`src/rtl/dtfag_rom_scheduler_pkg.sv`:
```
// Shared constants and FSM encoding for the DTFAG twiddle ROM scheduler.
// ROMA_width / D_width keep their historical define names for the ROM wrapper.
`ifndef ROMA_width
`define ROMA_width 4
`endif
`ifndef D_width
`define D_width 16
`endif

package dtfag_rom_scheduler_pkg;
  localparam int ROMA_W  = `ROMA_width;
  localparam int D_W     = `D_width;
  localparam int STAGE_W = 2;

  typedef enum logic [1:0] {
    ST_IDLE  = 2'd0,
    ST_RUN   = 2'd1,
    ST_DRAIN = 2'd2,
    ST_DONE  = 2'd3
  } state_e;
endpackage

```
`src/rtl/dtfag_tw_addr_gen.sv`:
```
// Radix-4 twiddle exponent generator: k, 2k, 3k (mod 2^ROMA_W) and the
// last k of a stage, which shrinks by a factor of four per stage.
module dtfag_tw_addr_gen #(
  parameter int ROMA_W    = 4,
  parameter int STAGE_W   = 2,
  parameter int LAST_ADDR = (1 << ROMA_W) - 1
) (
  input  logic [ROMA_W-1:0]  k,
  input  logic [STAGE_W-1:0] stage,
  output logic [ROMA_W-1:0]  ma0,
  output logic [ROMA_W-1:0]  ma1,
  output logic [ROMA_W-1:0]  ma2,
  output logic [ROMA_W-1:0]  lim
);
  localparam logic [ROMA_W-1:0] LAST_A = ROMA_W'(LAST_ADDR);

  logic [STAGE_W:0] shamt_s;

  // Address triple and per-stage limit; products wrap at the ROM size.
  always_comb begin
    shamt_s = {stage, 1'b0};
    ma0     = k;
    ma1     = {k[ROMA_W-2:0], 1'b0};
    ma2     = k + {k[ROMA_W-2:0], 1'b0};
    lim     = LAST_A >> shamt_s;
  end
endmodule

```
`src/rtl/dtfag_rom_scheduler.sv`:
```
// Walks FFT stages, issuing twiddle ROM reads and tagging the returned sets
// with valid/stage/last under consumer backpressure.
module dtfag_rom_scheduler #(
  parameter int ROMA_W    = dtfag_rom_scheduler_pkg::ROMA_W,
  parameter int STAGE_W   = dtfag_rom_scheduler_pkg::STAGE_W,
  parameter int LAST_ADDR = (1 << ROMA_W) - 1
) (
  input  logic               clk,
  input  logic               rst_n,
  input  logic               start,
  input  logic               abort,
  input  logic [STAGE_W-1:0] cfg_first_stage,
  input  logic [STAGE_W-1:0] cfg_last_stage,
  input  logic               tw_ready,
  output logic               ROM_CEN,
  output logic [STAGE_W-1:0] FFT_stage,
  output logic [ROMA_W-1:0]  MA0,
  output logic [ROMA_W-1:0]  MA1,
  output logic [ROMA_W-1:0]  MA2,
  output logic               tw_valid,
  output logic [STAGE_W-1:0] tw_stage,
  output logic               tw_last,
  output logic               busy,
  output logic               done
);
  import dtfag_rom_scheduler_pkg::state_e;
  import dtfag_rom_scheduler_pkg::ST_IDLE;
  import dtfag_rom_scheduler_pkg::ST_RUN;
  import dtfag_rom_scheduler_pkg::ST_DRAIN;
  import dtfag_rom_scheduler_pkg::ST_DONE;

  state_e             state_r, state_nxt_s;
  logic [ROMA_W-1:0]  k_r, lim_s;
  logic [STAGE_W-1:0] stage_r, last_stage_r, tw_stage_r;
  logic               tw_valid_r, tw_last_r;
  logic               issue_s, accept_s, at_lim_s, last_issue_s;

  dtfag_tw_addr_gen #(
    .ROMA_W   (ROMA_W),
    .STAGE_W  (STAGE_W),
    .LAST_ADDR(LAST_ADDR)
  ) u_addr_gen (
    .k    (k_r),
    .stage(stage_r),
    .ma0  (MA0),
    .ma1  (MA1),
    .ma2  (MA2),
    .lim  (lim_s)
  );

  // Next state and issue decision; abort overrides both start and issue.
  always_comb begin
    state_nxt_s  = state_r;
    issue_s      = 1'b0;
    accept_s     = 1'b0;
    at_lim_s     = (k_r == lim_s);
    last_issue_s = at_lim_s && (stage_r == last_stage_r);
    if (abort) begin
      state_nxt_s = ST_IDLE;
    end else begin
      case (state_r)
        ST_IDLE: begin
          if (start) begin
            accept_s    = 1'b1;
            state_nxt_s = ST_RUN;
          end else begin
            state_nxt_s = ST_IDLE;
          end
        end
        ST_RUN: begin
          issue_s = tw_ready || !tw_valid_r;
          if (issue_s && last_issue_s) begin
            state_nxt_s = ST_DRAIN;
          end else begin
            state_nxt_s = ST_RUN;
          end
        end
        ST_DRAIN: begin
          if (tw_valid_r && tw_ready && tw_last_r) begin
            state_nxt_s = ST_DONE;
          end else begin
            state_nxt_s = ST_DRAIN;
          end
        end
        ST_DONE: state_nxt_s = ST_IDLE;
        default: state_nxt_s = ST_IDLE;
      endcase
    end
  end

  // State, counters and the one-cycle-delayed tags of the ROM read.
  always_ff @(posedge clk or negedge rst_n) begin
    if (!rst_n) begin
      state_r      <= ST_IDLE;
      k_r          <= '0;
      stage_r      <= '0;
      last_stage_r <= '0;
      tw_valid_r   <= 1'b0;
      tw_stage_r   <= '0;
      tw_last_r    <= 1'b0;
    end else begin
      state_r <= state_nxt_s;
      if (abort) begin
        k_r        <= '0;
        stage_r    <= '0;
        tw_valid_r <= 1'b0;
        tw_stage_r <= '0;
        tw_last_r  <= 1'b0;
      end else if (accept_s) begin
        k_r          <= '0;
        stage_r      <= cfg_first_stage;
        last_stage_r <= (cfg_last_stage < cfg_first_stage) ? cfg_first_stage : cfg_last_stage;
      end else if (issue_s) begin
        tw_valid_r <= 1'b1;
        tw_stage_r <= stage_r;
        tw_last_r  <= last_issue_s;
        if (!at_lim_s) begin
          k_r <= k_r + ROMA_W'(1);
        end else if (!last_issue_s) begin
          k_r     <= '0;
          stage_r <= stage_r + STAGE_W'(1);
        end else begin
          k_r <= k_r;
        end
      end else begin
        if (tw_ready) begin
          tw_valid_r <= 1'b0;
        end else begin
          tw_valid_r <= tw_valid_r;
        end
        // Park the address counters once the run has fully completed.
        if (state_r == ST_DONE) begin
          k_r     <= '0;
          stage_r <= '0;
        end else begin
          k_r <= k_r;
        end
      end
    end
  end

  assign ROM_CEN   = !issue_s;
  assign FFT_stage = stage_r;
  assign tw_valid  = tw_valid_r;
  assign tw_stage  = tw_stage_r;
  assign tw_last   = tw_last_r;
  assign busy      = (state_r != ST_IDLE);
  assign done      = (state_r == ST_DONE);
endmodule

```
`config.mk`:
```
export PLATFORM = asap7
export DESIGN_NAME = dtfag_rom_scheduler
export DESIGN_NICKNAME = d
export VERILOG_FILES = /design/src/rtl/dtfag_rom_scheduler_pkg.sv /design/src/rtl/dtfag_tw_addr_gen.sv /design/src/rtl/dtfag_rom_scheduler.sv
export SDC_FILE = /design/constraint.sdc
export NUM_CORES = 1
export LEC_CHECK = 0
export BUFFER_PORTS_ARGS = -buffer_cell BUFx2_ASAP7_75t_R
export CELL_PAD_IN_SITES_DETAIL_PLACEMENT = 1
export CELL_PAD_IN_SITES_GLOBAL_PLACEMENT = 2
export CORE_MARGIN = 1
export CORE_UTILIZATION = 35
export CORNER = BC
export CTS_CLUSTER_DIAMETER = 25
export CTS_CLUSTER_SIZE = 16
export DETAILED_ROUTE_END_ITERATION = 10
export PLACE_DENSITY_LB_ADDON = 0.05
export SLEW_MARGIN = 20
export SYNTH_ARGS = -nofsm -noshare
export SYNTH_HDL_FRONTEND = slang
export SYNTH_SLANG_ARGS = --single-unit
```
`constraint.sdc`:
```
# times in ps, capacitances in fF
create_clock -name clk -period 340 [get_ports clk]
set_input_delay 51 -clock clk [delete_from_list [all_inputs] [get_ports clk]]
set_output_delay 51 -clock clk [all_outputs]
set_load 1 [all_outputs]
```
# Word level (Yosys, flattened, before mapping)
# Cells that the tools add are included.
[totals]
reg_bits = 14
input_bits = 9
output_inout_bits = 21
word_cells = 72
[op_classes]
add_sub_neg = 3
order_cmp = 1
eq_ne = 9
shift = 1
muxes = 33
bitwise_logic = 1
reduce_logical = 17
[op_table]
columns = ["operator", "count"]
rows = [
  ["2-to-1 mux 2 bit", 12],
  ["2-to-1 mux 4 bit", 6],
  ["2-to-1 mux 1 bit", 14],
  ["one-hot mux 2 bit (4 select lines)", 1],
  ["AND reduction 2 bit", 4],
  ["!= test 5 bit (second input constant)", 1],
  ["adder 4 x 1 -> 4 bit (second input constant)", 1],
  ["adder 4 bit", 1],
  ["equality test 2 bit (second input constant)", 2],
  ["equality test 4 bit", 1],
  ["logical AND 1 bit", 4],
  ["!= test 4 x 2 -> 1 bit (second input constant)", 1],
  ["!= test 4 bit (second input constant)", 1],
  ["nonzero test 2 bit", 2],
  ["nonzero test 4 bit", 1],
  ["right shift 4 x 3 -> 4 bit (first input constant)", 1],
  ["AND reduction 3 bit", 1],
  ["nonzero test 3 bit", 1],
  ["adder 2 x 1 -> 2 bit (second input constant)", 1],
  ["equality test 2 x 1 -> 1 bit (second input constant)", 1],
  ["equality test 2 bit", 1],
  ["logical NOT 1 bit", 2],
  ["logical NOT 2 bit", 1],
  ["< comparator 2 bit", 1],
  ["other kinds (3)", 3],
]

# Depth between registers and ports, before layout
# Gate-level depths: netlist (run 1).
[logic_depth]
word_depth = 8
depth_mapped = 8
depth_no_buf = 7

# Modules after synthesis
# A second synthesis (run 1) with hierarchy kept.
[hier_totals]
hier_cells = 126
area_unflattened_um2 = 15.892
[by_module_without_submodules]
columns = ["module", "instances", "cells_each", "area_per_inst_um2", "seq_area_each_um2"]
rows = [
  ["dtfag_rom_scheduler", 1, 100, 13.807, 5.307],
  ["dtfag_tw_addr_gen", 1, 26, 2.085, 0.000],
]

# Worst setup path after synthesis (run 1)
# No wires, ideal clock.
[synth_timing]
path_type = "register -> register"
start = "register k_r[0]"
end = "register k_r[1]"
setup_ps = 5.7
t_arrival_ps = 183.4
t_required_ps = 334.3
setup_slack_ps = 150.8
stages_incl_launch_ff = 7
n_path_buf = 0
synth_period_minus_slack_ps = 189.2
path_cell_list = "DFFASRHQNx1 > NOR2x1 > AND3x1 > OA211x2 > OA211x2 > OR2x2 > AO32x1"
[synth_between]
elab_chain_cells = 5
word_cells_on_any_way = 9
classes_between = "1 x add/sub; 2 x eq/ne; 4 x mux; 2 x reduce/logical"
[synth_lines]
columns = ["item", "line", "rtl"]
rows = [
  ["from (decl)", "dtfag_rom_scheduler.sv:33", "logic [ROMA_W-1:0] k_r, lim_s;"],
  ["from (signal assigned)", "dtfag_rom_scheduler.sv:118", "k_r <= k_r + ROMA_W'(1);"],
  ["from (signal assigned)", "dtfag_rom_scheduler.sv:123", "k_r <= k_r;"],
  ["from (signal assigned)", "dtfag_rom_scheduler.sv:136", "k_r <= k_r;"],
  ["adder 4 x 1 -> 4 bit / equality test 4 bit (equally long branches)", "dtfag_rom_scheduler.sv:118, dtfag_rom_scheduler.sv:56", ""],
  ["2-to-1 mux 4 bit", "dtfag_rom_scheduler.sv:117", "if (!at_lim_s) begin"],
  ["2-to-1 mux 4 bit", "dtfag_rom_scheduler.sv:113", "end else if (issue_s) begin"],
  ["2-to-1 mux 4 bit", "dtfag_rom_scheduler.sv:109", "end else if (accept_s) begin"],
  ["2-to-1 mux 4 bit", "dtfag_rom_scheduler.sv:103", "if (abort) begin"],
]
# Parallel ways exist; a longest one is shown, timed or not.
# A chain may end at the register's enable or synchronous reset.

# Worst setup path in the final report (run 1)
[layout_timing]
start = "register state_r[0]"
end = "output ROM_CEN"
[layout_between]
elab_chain_cells = 4
[layout_lines]
columns = ["item", "line", "rtl"]
rows = [
  ["from (decl)", "dtfag_rom_scheduler.sv:32", "state_e state_r, state_nxt_s;"],
  ["from (signal assigned)", "dtfag_rom_scheduler.sv:102", "state_r <= state_nxt_s;"],
  ["equality test 2 x 1 -> 1 bit", "dtfag_rom_scheduler.sv:61", "case (state_r)"],
  ["2-to-1 mux 1 bit", "dtfag_rom_scheduler.sv:61", ""],
  ["2-to-1 mux 1 bit", "dtfag_rom_scheduler.sv:58", "if (abort) begin"],
  ["logical NOT 1 bit", "dtfag_rom_scheduler.sv:142", "assign ROM_CEN = !issue_s;"],
  ["to (decl)", "dtfag_rom_scheduler.sv:15", "output logic ROM_CEN,"],
]
# No other way between the ends.

==> insert_results.sql, run 1 <==
INSERT INTO impl_metrics (metric_group, metric, value, unit) VALUES
('cells_and_area', 'proportion_of_layout_cells_with_a_drive_suffix_above_1', '36.91', '%'),
('grt', 'groute.usage.overall', '5.856', '%'),
('routing', 'vias', '1097', ''),
('cells_and_area', 'most_frequent_cells_in_the_layout', '31 x BUFx2, 17 x INVx1, 14 x DFFASRHQNx1, 14 x TIEHIx1', ''),
('synthesis', 'synth.lib_cells_used.distinct', '31', ''),
('routing', 'average_wire_length_per_cell_after_detail_routing', '1.656', 'um'),
('run', 'max_cap_viol_count', '0', ''),
('synthesis', 'netlist_instances', '114', ''),
('clock_tree', 'post_cts_resized', '0', ''),
('synthesis', 'synth-xor-area-share', '5.567', '%'),
('place', 'finalWeightedCongestion', '0.4914', ''),
('routing', 'drc', '0', ''),
('grt', 'grt_pass1_vias', '1104', ''),
('synthesis', 'async_flop_share', '100.0', '%'),
('clock_tree', 'hold_buffers', '0', ''),
('clock_tree', 'clkSlewWorstSetupHoldPaths', '19', 'ps'),
('sta', 'final_max_slew_viol_count', '0', ''),
('routing', 'm4RoutedLength', '25', 'um'),
('clock_tree', 'postCtsSetupRepairBufs', '0', ''),
('routing', 'detail_route.wirelength.m2', '127', 'um'),
('sta', 'max_slew.worst_pin.slew', '64.94', 'ps'),
('synthesis', 'compound_gate_fraction_of_synth_area', '23.58', '%'),
('routing', 'detailedRoute.firstIterationViolations', '22', ''),
('synthesis', 'area_fraction_in_and_or_nand_and_nor_cells_after_synthesis', '21.15', '%'),
('clock_tree', 'clock_latency_late_sink', '31', 'ps'),
('clock_tree', 'tritoncts', 'built', ''),
('sta', 'clock.fmax', '4.016', 'GHz'),
('critical_path', 'path_max_fanout', '9', ''),
('grt', 'grt_start_max_net_pins', '15', ''),
('floorplanning', 'floorplan.die_area', '70.81', 'um^2'),
('sta', 'timing.final.crit_period', '249.0', 'ps'),
('floorplanning', 'start_util', '36.40', '%'),
('sta', 'grt_setup_unrepaired', 'false', ''),
('cells_and_area', 'area.growth.synth_to_final', '23.58', '%'),
('sta', 'setup_viol', '0', ''),
('pwr', 'peakVddDrop', '1.714', 'mV'),
('cells_and_area', 'final-instance-count-excl-fill', '195', ''),
('clock_tree', 'clkSinkCount', '14', ''),
('synthesis', 'seq_area_frac_synth', '36.84', '%'),
('floorplanning', 'top_level_ports', '30', ''),
('sta', 'timing.max_slew.rel_slack', '79.71', '%'),
('cells_and_area', 'final_common_cell', 'BUFx2', ''),
('pwr', 'total_leakage_power', '8.889', 'nW'),
('place', 'dp_hpwl', '261.8', 'um'),
('status', 'run_status', 'finished clean', ''),
('synthesis', 'cell_area_after_synthesis', '14.41', 'um^2'),
('critical_path', 'worst_setup_path_start_kind', 'flip-flop', ''),
('place', 'placed_cells', '192', ''),
('sta', 'finalCritPeriodShare', '73.24', '%'),
('synthesis', 'yosysWarningCount', '1', ''),
('cells_and_area', 'final_net_count', '160', ''),
('routing', 'viasPerCell', '5.626', ''),
('place', 'port_buffers', '28', ''),
('synthesis', 'dominant_combinational_cell_family_by_area_after_synthesis', 'compound AO/OA/AOI/OAI gates', ''),
('worst_hold_path', 'worst_hold_path_type', 'input pin to asynchronous set/reset pin', ''),
('synthesis', 'ys_dominant_reg_cell', 'DFFASRHQNx1', ''),
('routing', 'detailroute.wirelength.m3', '153', 'um'),
('cells_and_area', 'fillCellCount', '294', ''),
('floorplanning', 'area_of_the_core_region', '39.57', 'um^2'),
('synthesis', 'yosys_register_bits', '14', ''),
('grt', 'globalRouteOverflowTotal', '0', ''),
('pwr', 'p_per_area', '8123', 'mW/mm^2'),
('clock_tree', 'cts-buffers-inserted', '3', ''),
('clock_tree', 'clock-root-buffer', 'BUFx2', ''),
('floorplanning', 'die_width', '8.415', 'um'),
('grt', 'grt_pass1_wl', '516', 'um'),
('clock_tree', 'clockBufferDepth', '2', ''),
('floorplanning', 'fp.dieH', '8.415', 'um'),
('routing', 'totalWireLength', '323', 'um'),
('clock_tree', 'cts_htree_levels', '1', ''),
('synthesis', 'synth_fa_ha_area_share', '0', '%'),
('critical_path', 'timing.setup.critical_path_class', 'flip-flop to output pin', ''),
('sta', 'finalClockSkew', '1.969', 'ps'),
('sta', 'fin_tns_setup', '0', 'ps'),
('sta', 'final_hold_violating_endpoints', '0', ''),
('critical_path', 'cp.required', '289', 'ps'),
('synthesis', 'postSynthAreaPerCell', '0.1264', 'um^2'),
('critical_path', 'data_arrival_time_of_the_critical_path', '198', 'ps'),
('routing', 'firstDrtPassIters', '2', ''),
('floorplanning', 'placementRows', '23', ''),
('cells_and_area', 'n_antenna_cell', '0', ''),
('critical_path', 'cp-end-kind', 'output pin', ''),
('routing', 'ant_nets', '0', '');
## synthesized netlist by cell type (all sizes together), types with 2 or more instances
cell / n / area (um^2)
INV: 21 / 0.9914
DFFASRHQN: 14 / 5.307
BUF: 9 / 0.7727
AND3: 8 / 0.6998
AO21: 8 / 0.6998
NAND2: 5 / 0.4374
NOR2: 5 / 0.4374
OA211: 5 / 0.5832
OA21: 4 / 0.4082
XNOR2: 4 / 0.6415
AND2: 3 / 0.3208
AOI21: 3 / 0.3499
OAI22: 3 / 0.4374
OR2: 3 / 0.2624
OR3: 3 / 0.2624
OR4: 3 / 0.3062
AND4: 2 / 0.2041
AO32: 2 / 0.2333
OAI21: 2 / 0.2333
## per-stage QoR
| stage | utilization [%] | total power [mW] | hold WS [ps] | cell area [um^2] | setup WS, ps |
|---|---|---|---|---|---|
| 3_3_place_gp | 44.44 | 0.1142 | 39.14 | 17.58 | 129.6 |
| 2_1_floorplan | - | 0.1030 | 34.10 | 14.97 | 150.8 |
| 4_1_cts | 44.99 | 0.1467 | 23.04 | 17.80 | 90.06 |
| 6_report | 44.99 | 0.1446 | 23.51 | 17.80 | 90.99 |
| 5_1_grt | 44.99 | 0.1503 | 23.24 | 17.80 | 84.00 |
| 3_5_place_dp | 44.44 | 0.1145 | 39.34 | 17.58 | 127.8 |
## registers in the layout, summed over array words and instances (netlist names)
name and flops:
tw_stage 2, last_stage_r 2, state_r 2, k_r 4, FFT_stage 2, tw_valid 1, tw_last 1
## worst max-delay path, stage by stage (launching register included)
cell	delay, ps
DFFASRHQNx1	69
INVx3	8
OA211x2	32
AND2x4	19
INVx2	18
BUFx2	19
## layer usage
| layer | share of wire (%) | up-vias | track usage [%] |
|---|---|---|---|
| M1 | - | 434 | - |
| M2 | 39 | 605 | 12.36 |
| M3 | 47 | 42 | 11.67 |
| M4 | 7.7 | 16 | 2.401 |
| M5 | 5.0 | 0 | 2.205 |
| M6 | 0 | 0 | 0 |
| M7 | 0 | - | 0 |
## worst paths after layout
kind	from	end	slack, ps	depth (start not counted)
worst max-delay path	state_r[0]$_DFF_PN0_	ROM_CEN	91	5
worst min-delay path	rst_n	last_stage_r[0]$_DFFE_PN0P_	24	1
worst max register to register	state_r[0]$_DFF_PN0_	k_r[1]$_DFFE_PN0P_	137	6
worst min register to register	tw_stage[0]$_DFFE_PN0P_	tw_stage[0]$_DFFE_PN0P_	40	1
max in group asynchronous	rst_n	k_r[1]$_DFFE_PN0P_	306	1
min in group clk	abort	tw_valid$_DFFE_PN0P_	28	2
## cells by family (layout without fill, tap and decap cells)
family / count (synthesis) / in the layout
other: 2 / 15
buffers and inverters: 30 / 52
and+or+nand+nor: 33 / 33
AOI/OAI and AO/OA: 30 / 30
xor gates and xnor gates: 5 / 5
DFF: 14 / 14
## layout make-up
cell class	count	area, um^2	share of cell area, %
well taps	46	1.341	7.535
tie cells	15	0.6561	3.685
clock buffers	3	0.2187	1.228
inverters	21	0.9914	5.569
repair buffers	28	2.041	11.47
multi-input cells	68	7.246	40.70
flip-flops and latches	14	5.307	29.81
## where the power goes
group / total (mW) / leakage, nW / switching, mW / internal (mW)
registers: 0.0590 / 1.49 / 0.0102 / 0.0488
clock network: 0.0317 / 0.130 / 0.0197 / 0.0120
logic: 0.0539 / 7.27 / 0.0267 / 0.0271
Power figures use the tool's default switching activity.
==> inputs of run 2 (changes only) <==
Settings changed: CORE_UTILIZATION 35 to 33.
Clock period 340 ps to 230 ps, I/O delays scaled along.
==> insert_results.sql, run 2 (same netlist as run 1, synthesis figures left out) <==
INSERT INTO impl_metrics (metric_group, metric, value, unit) VALUES
('routing', 'detailroute.wirelength.m3', '156', 'um'),
('floorplanning', 'top_level_ports', '30', ''),
('clock_tree', 'tritoncts', 'built', ''),
('routing', 'drc', '0', ''),
('critical_path', 'cp-end-kind', 'output pin', ''),
('place', 'placed_cells', '197', ''),
('routing', 'firstDrtPassIters', '3', ''),
('status', 'run_status', 'finished clean', ''),
('sta', 'fin_tns_setup', '0', 'ps'),
('sta', 'final_hold_violating_endpoints', '0', ''),
('clock_tree', 'hold_buffers', '0', ''),
('clock_tree', 'clock_latency_late_sink', '32', 'ps'),
('sta', 'postLayoutSetupSlackWorst', '6.976', 'ps'),
('pwr', 'netSwitchingPower', '0.08560', 'mW'),
('critical_path', 'data_arrival_time_of_the_critical_path', '189', 'ps'),
('critical_path', 'worst_setup_path_start_kind', 'flip-flop', ''),
('cells_and_area', 'n_antenna_cell', '0', ''),
('routing', 'totalWireLength', '327', 'um'),
('place', 'port_buffers', '28', ''),
('grt', 'groute.usage.overall', '5.674', '%'),
('sta', 'timing.max_slew.rel_slack', '81.17', '%'),
('cells_and_area', 'final_net_count', '165', ''),
('floorplanning', 'start_util', '34.02', '%'),
('routing', 'average_wire_length_per_cell_after_detail_routing', '1.619', 'um'),
('clock_tree', 'post_cts_resized', '0', ''),
('clock_tree', 'clkSlewWorstSetupHoldPaths', '19', 'ps'),
('clock_tree', 'clkSinkCount', '14', ''),
('clock_tree', 'clock-root-buffer', 'BUFx2', ''),
('pwr', 'cellInternalPower', '0.1330', 'mW'),
('floorplanning', 'die_width', '8.606', 'um'),
('pwr', 'switching_share', '39.16', '%'),
('cells_and_area', 'largest_register_ff_count', '4', ''),
('cells_and_area', 'final-instance-count-excl-fill', '202', ''),
('pwr', 'peakVddDrop', '1.847', 'mV'),
('place', 'finalWeightedCongestion', '0.4980', ''),
('cells_and_area', 'proportion_of_layout_cells_with_a_drive_suffix_above_1', '38.96', '%'),
('place', 'place_worst_setup_slack', '31.06', 'ps'),
('place', 'dp_hpwl', '256.6', 'um'),
('critical_path', 'cp.required', '196', 'ps'),
('pwr', 'p_per_area', '11940', 'mW/mm^2'),
('grt', 'globalRouteOverflowTotal', '0', ''),
('run', 'max_cap_viol_count', '0', ''),
('critical_path', 'path_max_fanout', '6', ''),
('pwr', 'total_leakage_power', '9.497', 'nW'),
('routing', 'vias', '1129', ''),
('cells_and_area', 'multiInputGateArea', '7.246', 'um^2'),
('pwr', 'power_frac_comb', '39.4', '%'),
('floorplanning', 'area_of_the_core_region', '42.34', 'um^2'),
('critical_path', 'timing.setup.critical_path_class', 'flip-flop to output pin', ''),
('routing', 'detail_route.wirelength.m2', '139', 'um'),
('grt', 'grt_pass1_wl', '534', 'um'),
('grt', 'grt_pass1_vias', '1126', ''),
('grt', 'grt_start_max_net_pins', '15', ''),
('cells_and_area', 'max_flop_register', 'k_r', ''),
('sta', 'finalCritPeriodShare', '96.97', '%'),
('sta', 'timing.final.crit_period', '223.0', 'ps'),
('worst_hold_path', 'worst_hold_path_type', 'input pin to asynchronous set/reset pin', ''),
('floorplanning', 'floorplan.die_area', '74.06', 'um^2'),
('cells_and_area', 'fillCellCount', '297', ''),
('floorplanning', 'fp.dieH', '8.606', 'um'),
('sta', 'setup_viol', '0', ''),
('sta', 'grt_setup_unrepaired', 'false', ''),
('cells_and_area', 'final-seq-area', '5.307', 'um^2'),
('cells_and_area', 'area.growth.synth_to_final', '27.02', '%'),
('routing', 'viasPerCell', '5.589', ''),
('clock_tree', 'clockBufferDepth', '2', ''),
('routing', 'ant_nets', '0', ''),
('routing', 'detailedRoute.firstIterationViolations', '14', ''),
('sta', 'clock.fmax', '4.484', 'GHz'),
('pwr', 'seq_power_share', '38.6', '%'),
('routing', 'm4RoutedLength', '17', 'um'),
('cells_and_area', 'most_frequent_cells_in_the_layout', '31 x BUFx2, 17 x INVx1, 14 x DFFASRHQNx1, 14 x TIEHIx1', ''),
('floorplanning', 'placementRows', '24', ''),
('clock_tree', 'cts_htree_levels', '1', ''),
('sta', 'final_max_slew_viol_count', '0', ''),
('sta', 'max_slew.worst_pin.slew', '60.25', 'ps'),
('sta', 'finalClockSkew', '2.427', 'ps'),
('cells_and_area', 'final_common_cell', 'BUFx2', ''),
('clock_tree', 'cts-buffers-inserted', '3', ''),
('pwr', 'pwr-share-clk', '22.0', '%');
run 2: changes by cell type in the layout (fill, tap and decap cells not counted):
cell   before  now
BUFx3       0    5
run 2: area by class of cell:
class                      count  area share (%)
tap                           48           7.649
clock buffer                   3           1.195
inverter                      21           5.418
sequential                    14           29.00
tie                           15           3.586
timing repair buffer          33           13.55
multi-input combinational     68           39.60
run 2: worst max-delay path: stages (launching register included):
cell and delay [ps]:
DFFASRHQNx1 56, NOR2x1 27, AND2x2 22, AO21x1 13
XNOR2x2 24, BUFx2 13
run 2: power by group through the flow:
stage	Clock (mW)	Sequential [mW]	Combinational [mW]
2_1_floorplan	0	0.0811	0.0711
3_3_place_gp	0	0.0871	0.0843
3_5_place_dp	0	0.0873	0.0844
4_1_cts	0.0497	0.0852	0.0850
6_report	0.0481	0.0843	0.0861
5_1_grt	0.0522	0.0850	0.0910
run 2: layer usage:
layer	track usage (%)	part of all wire [%]	vias to the layer above
M1	-	-	444
M2	12.22	43	616
M3	11.10	48	48
M4	1.920	5.2	21
M5	2.299	4.0	0
M6	0	0	0
M7	0	0	-
run 2: repair_timing:
item | in CTS | in global routing
endpoints found under the setup margin | 1 | 1
endpoints found under the hold margin | 0 | 0
setup buffers | 1 | 1
run 2: worst paths after layout:
check                                        startpoint                 endpoint  slack (ps)  cells past startpoint
worst max-delay path                 k_r[1]$_DFFE_PN0P_                   MA2[3]           7                      5
worst min-delay path                              rst_n       k_r[0]$_DFFE_PN0P_           6                      1
worst max register to register       k_r[1]$_DFFE_PN0P_       k_r[1]$_DFFE_PN0P_          30                      6
worst min register to register  tw_stage[1]$_DFFE_PN0P_  tw_stage[1]$_DFFE_PN0P_          39                      1
max in group asynchronous                         rst_n  tw_stage[0]$_DFFE_PN0P_         213                      1
min in group clk                                  abort     tw_valid$_DFFE_PN0P_          12                      2
run 2: metrics by stage:
step	instance area, um^2	hold slack (ps)	power [mW]	util [%]
finish	18.30	6.204	0.2186	43.22
global route	18.30	5.692	0.2282	43.22
CTS	18.21	5.748	0.2199	43.01
detailed placement	17.90	39.04	0.1717	42.29
global placement	17.90	38.88	0.1714	42.29
floorplan	14.97	17.60	0.1522	-
==> inputs of run 3 (changes only) <==
Settings changed: CORE_ASPECT_RATIO set to 1.75.
==> insert_results.sql, run 3 (same netlist as run 1, synthesis figures left out) <==
INSERT INTO impl_metrics (metric_group, metric, value, unit) VALUES
('pwr', 'netSwitchingPower', '0.08765', 'mW'),
('cells_and_area', 'area.growth.synth_to_final', '30.87', '%'),
('floorplanning', 'floorplan.die_area', '75.12', 'um^2'),
('critical_path', 'critical_path.cell_chain', 'NOR2x1, AND2x2, AO21x1, XNOR2x2, BUFx2', ''),
('clock_tree', 'clockBufferDepth', '2', ''),
('sta', 'final_hold_violating_endpoints', '0', ''),
('pwr', 'p_total', '0.2389', 'mW'),
('clock_tree', 'post_cts_resized', '0', ''),
('sta', 'timing.max_slew.rel_slack', '81.24', '%'),
('critical_path', 'cp-end-kind', 'output pin', ''),
('run', 'max_cap_viol_count', '0', ''),
('place', 'port_buffers', '28', ''),
('clock_tree', 'clock_latency_late_sink', '32', 'ps'),
('critical_path', 'worstReg2RegStart', 'k_r[1]$_DFFE_PN0P_', ''),
('place', 'placed_cells', '213', ''),
('clock_tree', 'tritoncts', 'built', ''),
('grt', 'grt_pass1_wl', '536', 'um'),
('floorplanning', 'top_level_ports', '30', ''),
('cells_and_area', 'final_common_cell', 'BUFx2', ''),
('grt', 'grt_start_max_net_pins', '15', ''),
('floorplanning', 'die_width', '6.994', 'um'),
('cells_and_area', 'most_frequent_cells_in_the_layout', '31 x BUFx2, 17 x INVx1, 14 x DFFASRHQNx1, 14 x TIEHIx1', ''),
('critical_path', 'r2r_slack', '31', 'ps'),
('clock_tree', 'cts_htree_levels', '1', ''),
('place', 'place_worst_setup_slack', '31.04', 'ps'),
('sta', 'max_slew.worst_pin.slew', '60.04', 'ps'),
('clock_tree', 'clock-root-buffer', 'BUFx2', ''),
('sta', 'finalClockSkew', '2.365', 'ps'),
('routing', 'detailedRoute.firstIterationViolations', '15', ''),
('floorplanning', 'placementRows', '32', ''),
('cells_and_area', 'final_net_count', '164', ''),
('pwr', 'peakVddDrop', '3.478', 'mV'),
('floorplanning', 'start_util', '33.56', '%'),
('cells_and_area', 'proportion_of_layout_cells_with_a_drive_suffix_above_1', '38.96', '%'),
('clock_tree', 'postCtsSetupRepairBufs', '1', ''),
('sta', 'fin_tns_setup', '0', 'ps'),
('sta', 'timing.final.crit_period', '223.8', 'ps'),
('critical_path', 'data_arrival_time_of_the_critical_path', '189', 'ps'),
('routing', 'firstDrtPassIters', '2', ''),
('floorplanning', 'area_of_the_core_region', '42.92', 'um^2'),
('sta', 'finalCritPeriodShare', '97.28', '%'),
('sta', 'postLayoutSetupSlackWorst', '6.245', 'ps'),
('place', 'dpl_cell_area', '18.37', 'um^2'),
('grt', 'grt_pass1_vias', '1151', ''),
('pwr', 'seq_power_share', '35.3', '%'),
('routing', 'ant_nets', '0', ''),
('clock_tree', 'clkSlewWorstSetupHoldPaths', '20', 'ps'),
('routing', 'vias', '1108', ''),
('critical_path', 'path_max_fanout', '6', ''),
('sta', 'final.hold.worst_slack', '4.523', 'ps'),
('status', 'run_status', 'finished clean', ''),
('worst_hold_path', 'worst_hold_path_type', 'input pin to asynchronous set/reset pin', ''),
('critical_path', 'cpPeakStageDelay', '57', 'ps'),
('critical_path', 'cp.required', '196', 'ps'),
('sta', 'grt_setup_unrepaired', 'false', ''),
('clock_tree', 'hold_buffers', '0', ''),
('grt', 'globalRouteOverflowTotal', '0', ''),
('pwr', 'switching_share', '36.70', '%'),
('cells_and_area', 'max_flop_register', 'k_r', ''),
('critical_path', 'rr_worst_depth', '6', ''),
('cells_and_area', 'end_of_flow_core_utilization', '43.92', '%'),
('routing', 'totalWireLength', '330', 'um'),
('floorplanning', 'fp.dieH', '10.74', 'um'),
('pwr', 'total_leakage_power', '9.562', 'nW'),
('grt', 'groute.usage.overall', '5.688', '%'),
('routing', 'drc', '0', ''),
('critical_path', 'worst_path_max_delay_cell', 'DFFASRHQNx1', ''),
('routing', 'average_wire_length_per_cell_after_detail_routing', '1.514', 'um'),
('pwr', 'p_per_area', '12670', 'mW/mm^2'),
('clock_tree', 'clkSinkCount', '14', ''),
('critical_path', 'r2r-end', 'k_r[1]$_DFFE_PN0P_', ''),
('sta', 'final_max_slew_viol_count', '0', ''),
('critical_path', 'timing.setup.critical_path_class', 'flip-flop to output pin', ''),
('cells_and_area', 'final-instance-count-excl-fill', '218', ''),
('sta', 'setup_viol', '0', ''),
('pwr', 'pwr-share-clk', '29.1', '%'),
('clock_tree', 'cts-buffers-inserted', '3', ''),
('critical_path', 'cp_startpoint', 'k_r[1]$_DFFE_PN0P_', ''),
('cells_and_area', 'n_antenna_cell', '0', ''),
('pwr', 'power_frac_comb', '35.6', '%'),
('pwr', 'cellInternalPower', '0.1512', 'mW'),
('cells_and_area', 'largest_register_ff_count', '4', ''),
('critical_path', 'setup.worst_path.end', 'MA2[3]', ''),
('cells_and_area', 'postLayoutCellArea', '18.85', 'um^2'),
('place', 'finalWeightedCongestion', '0.4999', ''),
('place', 'dp_hpwl', '279.9', 'um'),
('critical_path', 'worst_setup_path_start_kind', 'flip-flop', ''),
('routing', 'viasPerCell', '5.083', ''),
('sta', 'clock.fmax', '4.469', 'GHz');
==> run 3: changes by cell type in the layout (fill, tap and decap cells not counted) <==
cell	previous run	this run
BUFx3	5	4
BUFx8	0	1
==> run 3: layout make-up <==
class                   instances  area [um^2]
fillers                       314        24.07
tie cells                      15       0.6561
well taps                      64        1.866
inverters                      21       0.9914
clock buffers                   4       0.3937
multi-input cells              68        7.246
flip-flops and latches         14        5.307
repair buffers                 32        2.391
==> run 3: power by group through the flow <==
stage | Sequential [mW] | Combinational (mW) | Clock [mW]
after floorplan | 0.0811 | 0.0711 | 0
after global placement | 0.0866 | 0.0852 | 0
after detailed placement | 0.0868 | 0.0855 | 0
after CTS | 0.0846 | 0.0861 | 0.0704
after global routing | 0.0852 | 0.0897 | 0.0728
final | 0.0844 | 0.0849 | 0.0695
==> run 3: worst min-delay path by stage <==
stage	cells after the start	to	slack [ps]
6_report	1	state_r[0]$_DFF_PN0_	5
5_1_grt	1	tw_last$_DFFE_PN0P_	4
4_1_cts	1	tw_last$_DFFE_PN0P_	5
3_5_place_dp	1	tw_stage[0]$_DFFE_PN0P_	40
3_3_place_gp	1	tw_stage[0]$_DFFE_PN0P_	39
2_1_floorplan	0	FFT_stage[0]$_DFFE_PN0P_	18
==> run 3: layer usage <==
metal	up-vias	GRT usage (%)	routed length, um	share of wire (%)
M7	-	0	0	0
M6	0	0	0	0
M5	0	2.235	13	3.9
M4	16	2.255	25	7.6
M3	44	12.78	182	55
M2	605	10.23	110	33
M1	443	-	-	-
==> run 3: worst max-delay path, delay by kind of cell (launching register included) <==
family / cells / cell delay, ps
XOR/XNOR: 1 / 25
flip-flops: 1 / 57
AO/OA/AOI/OAI: 1 / 13
AND/OR/NAND/NOR: 2 / 49
buffers and inverters: 1 / 13
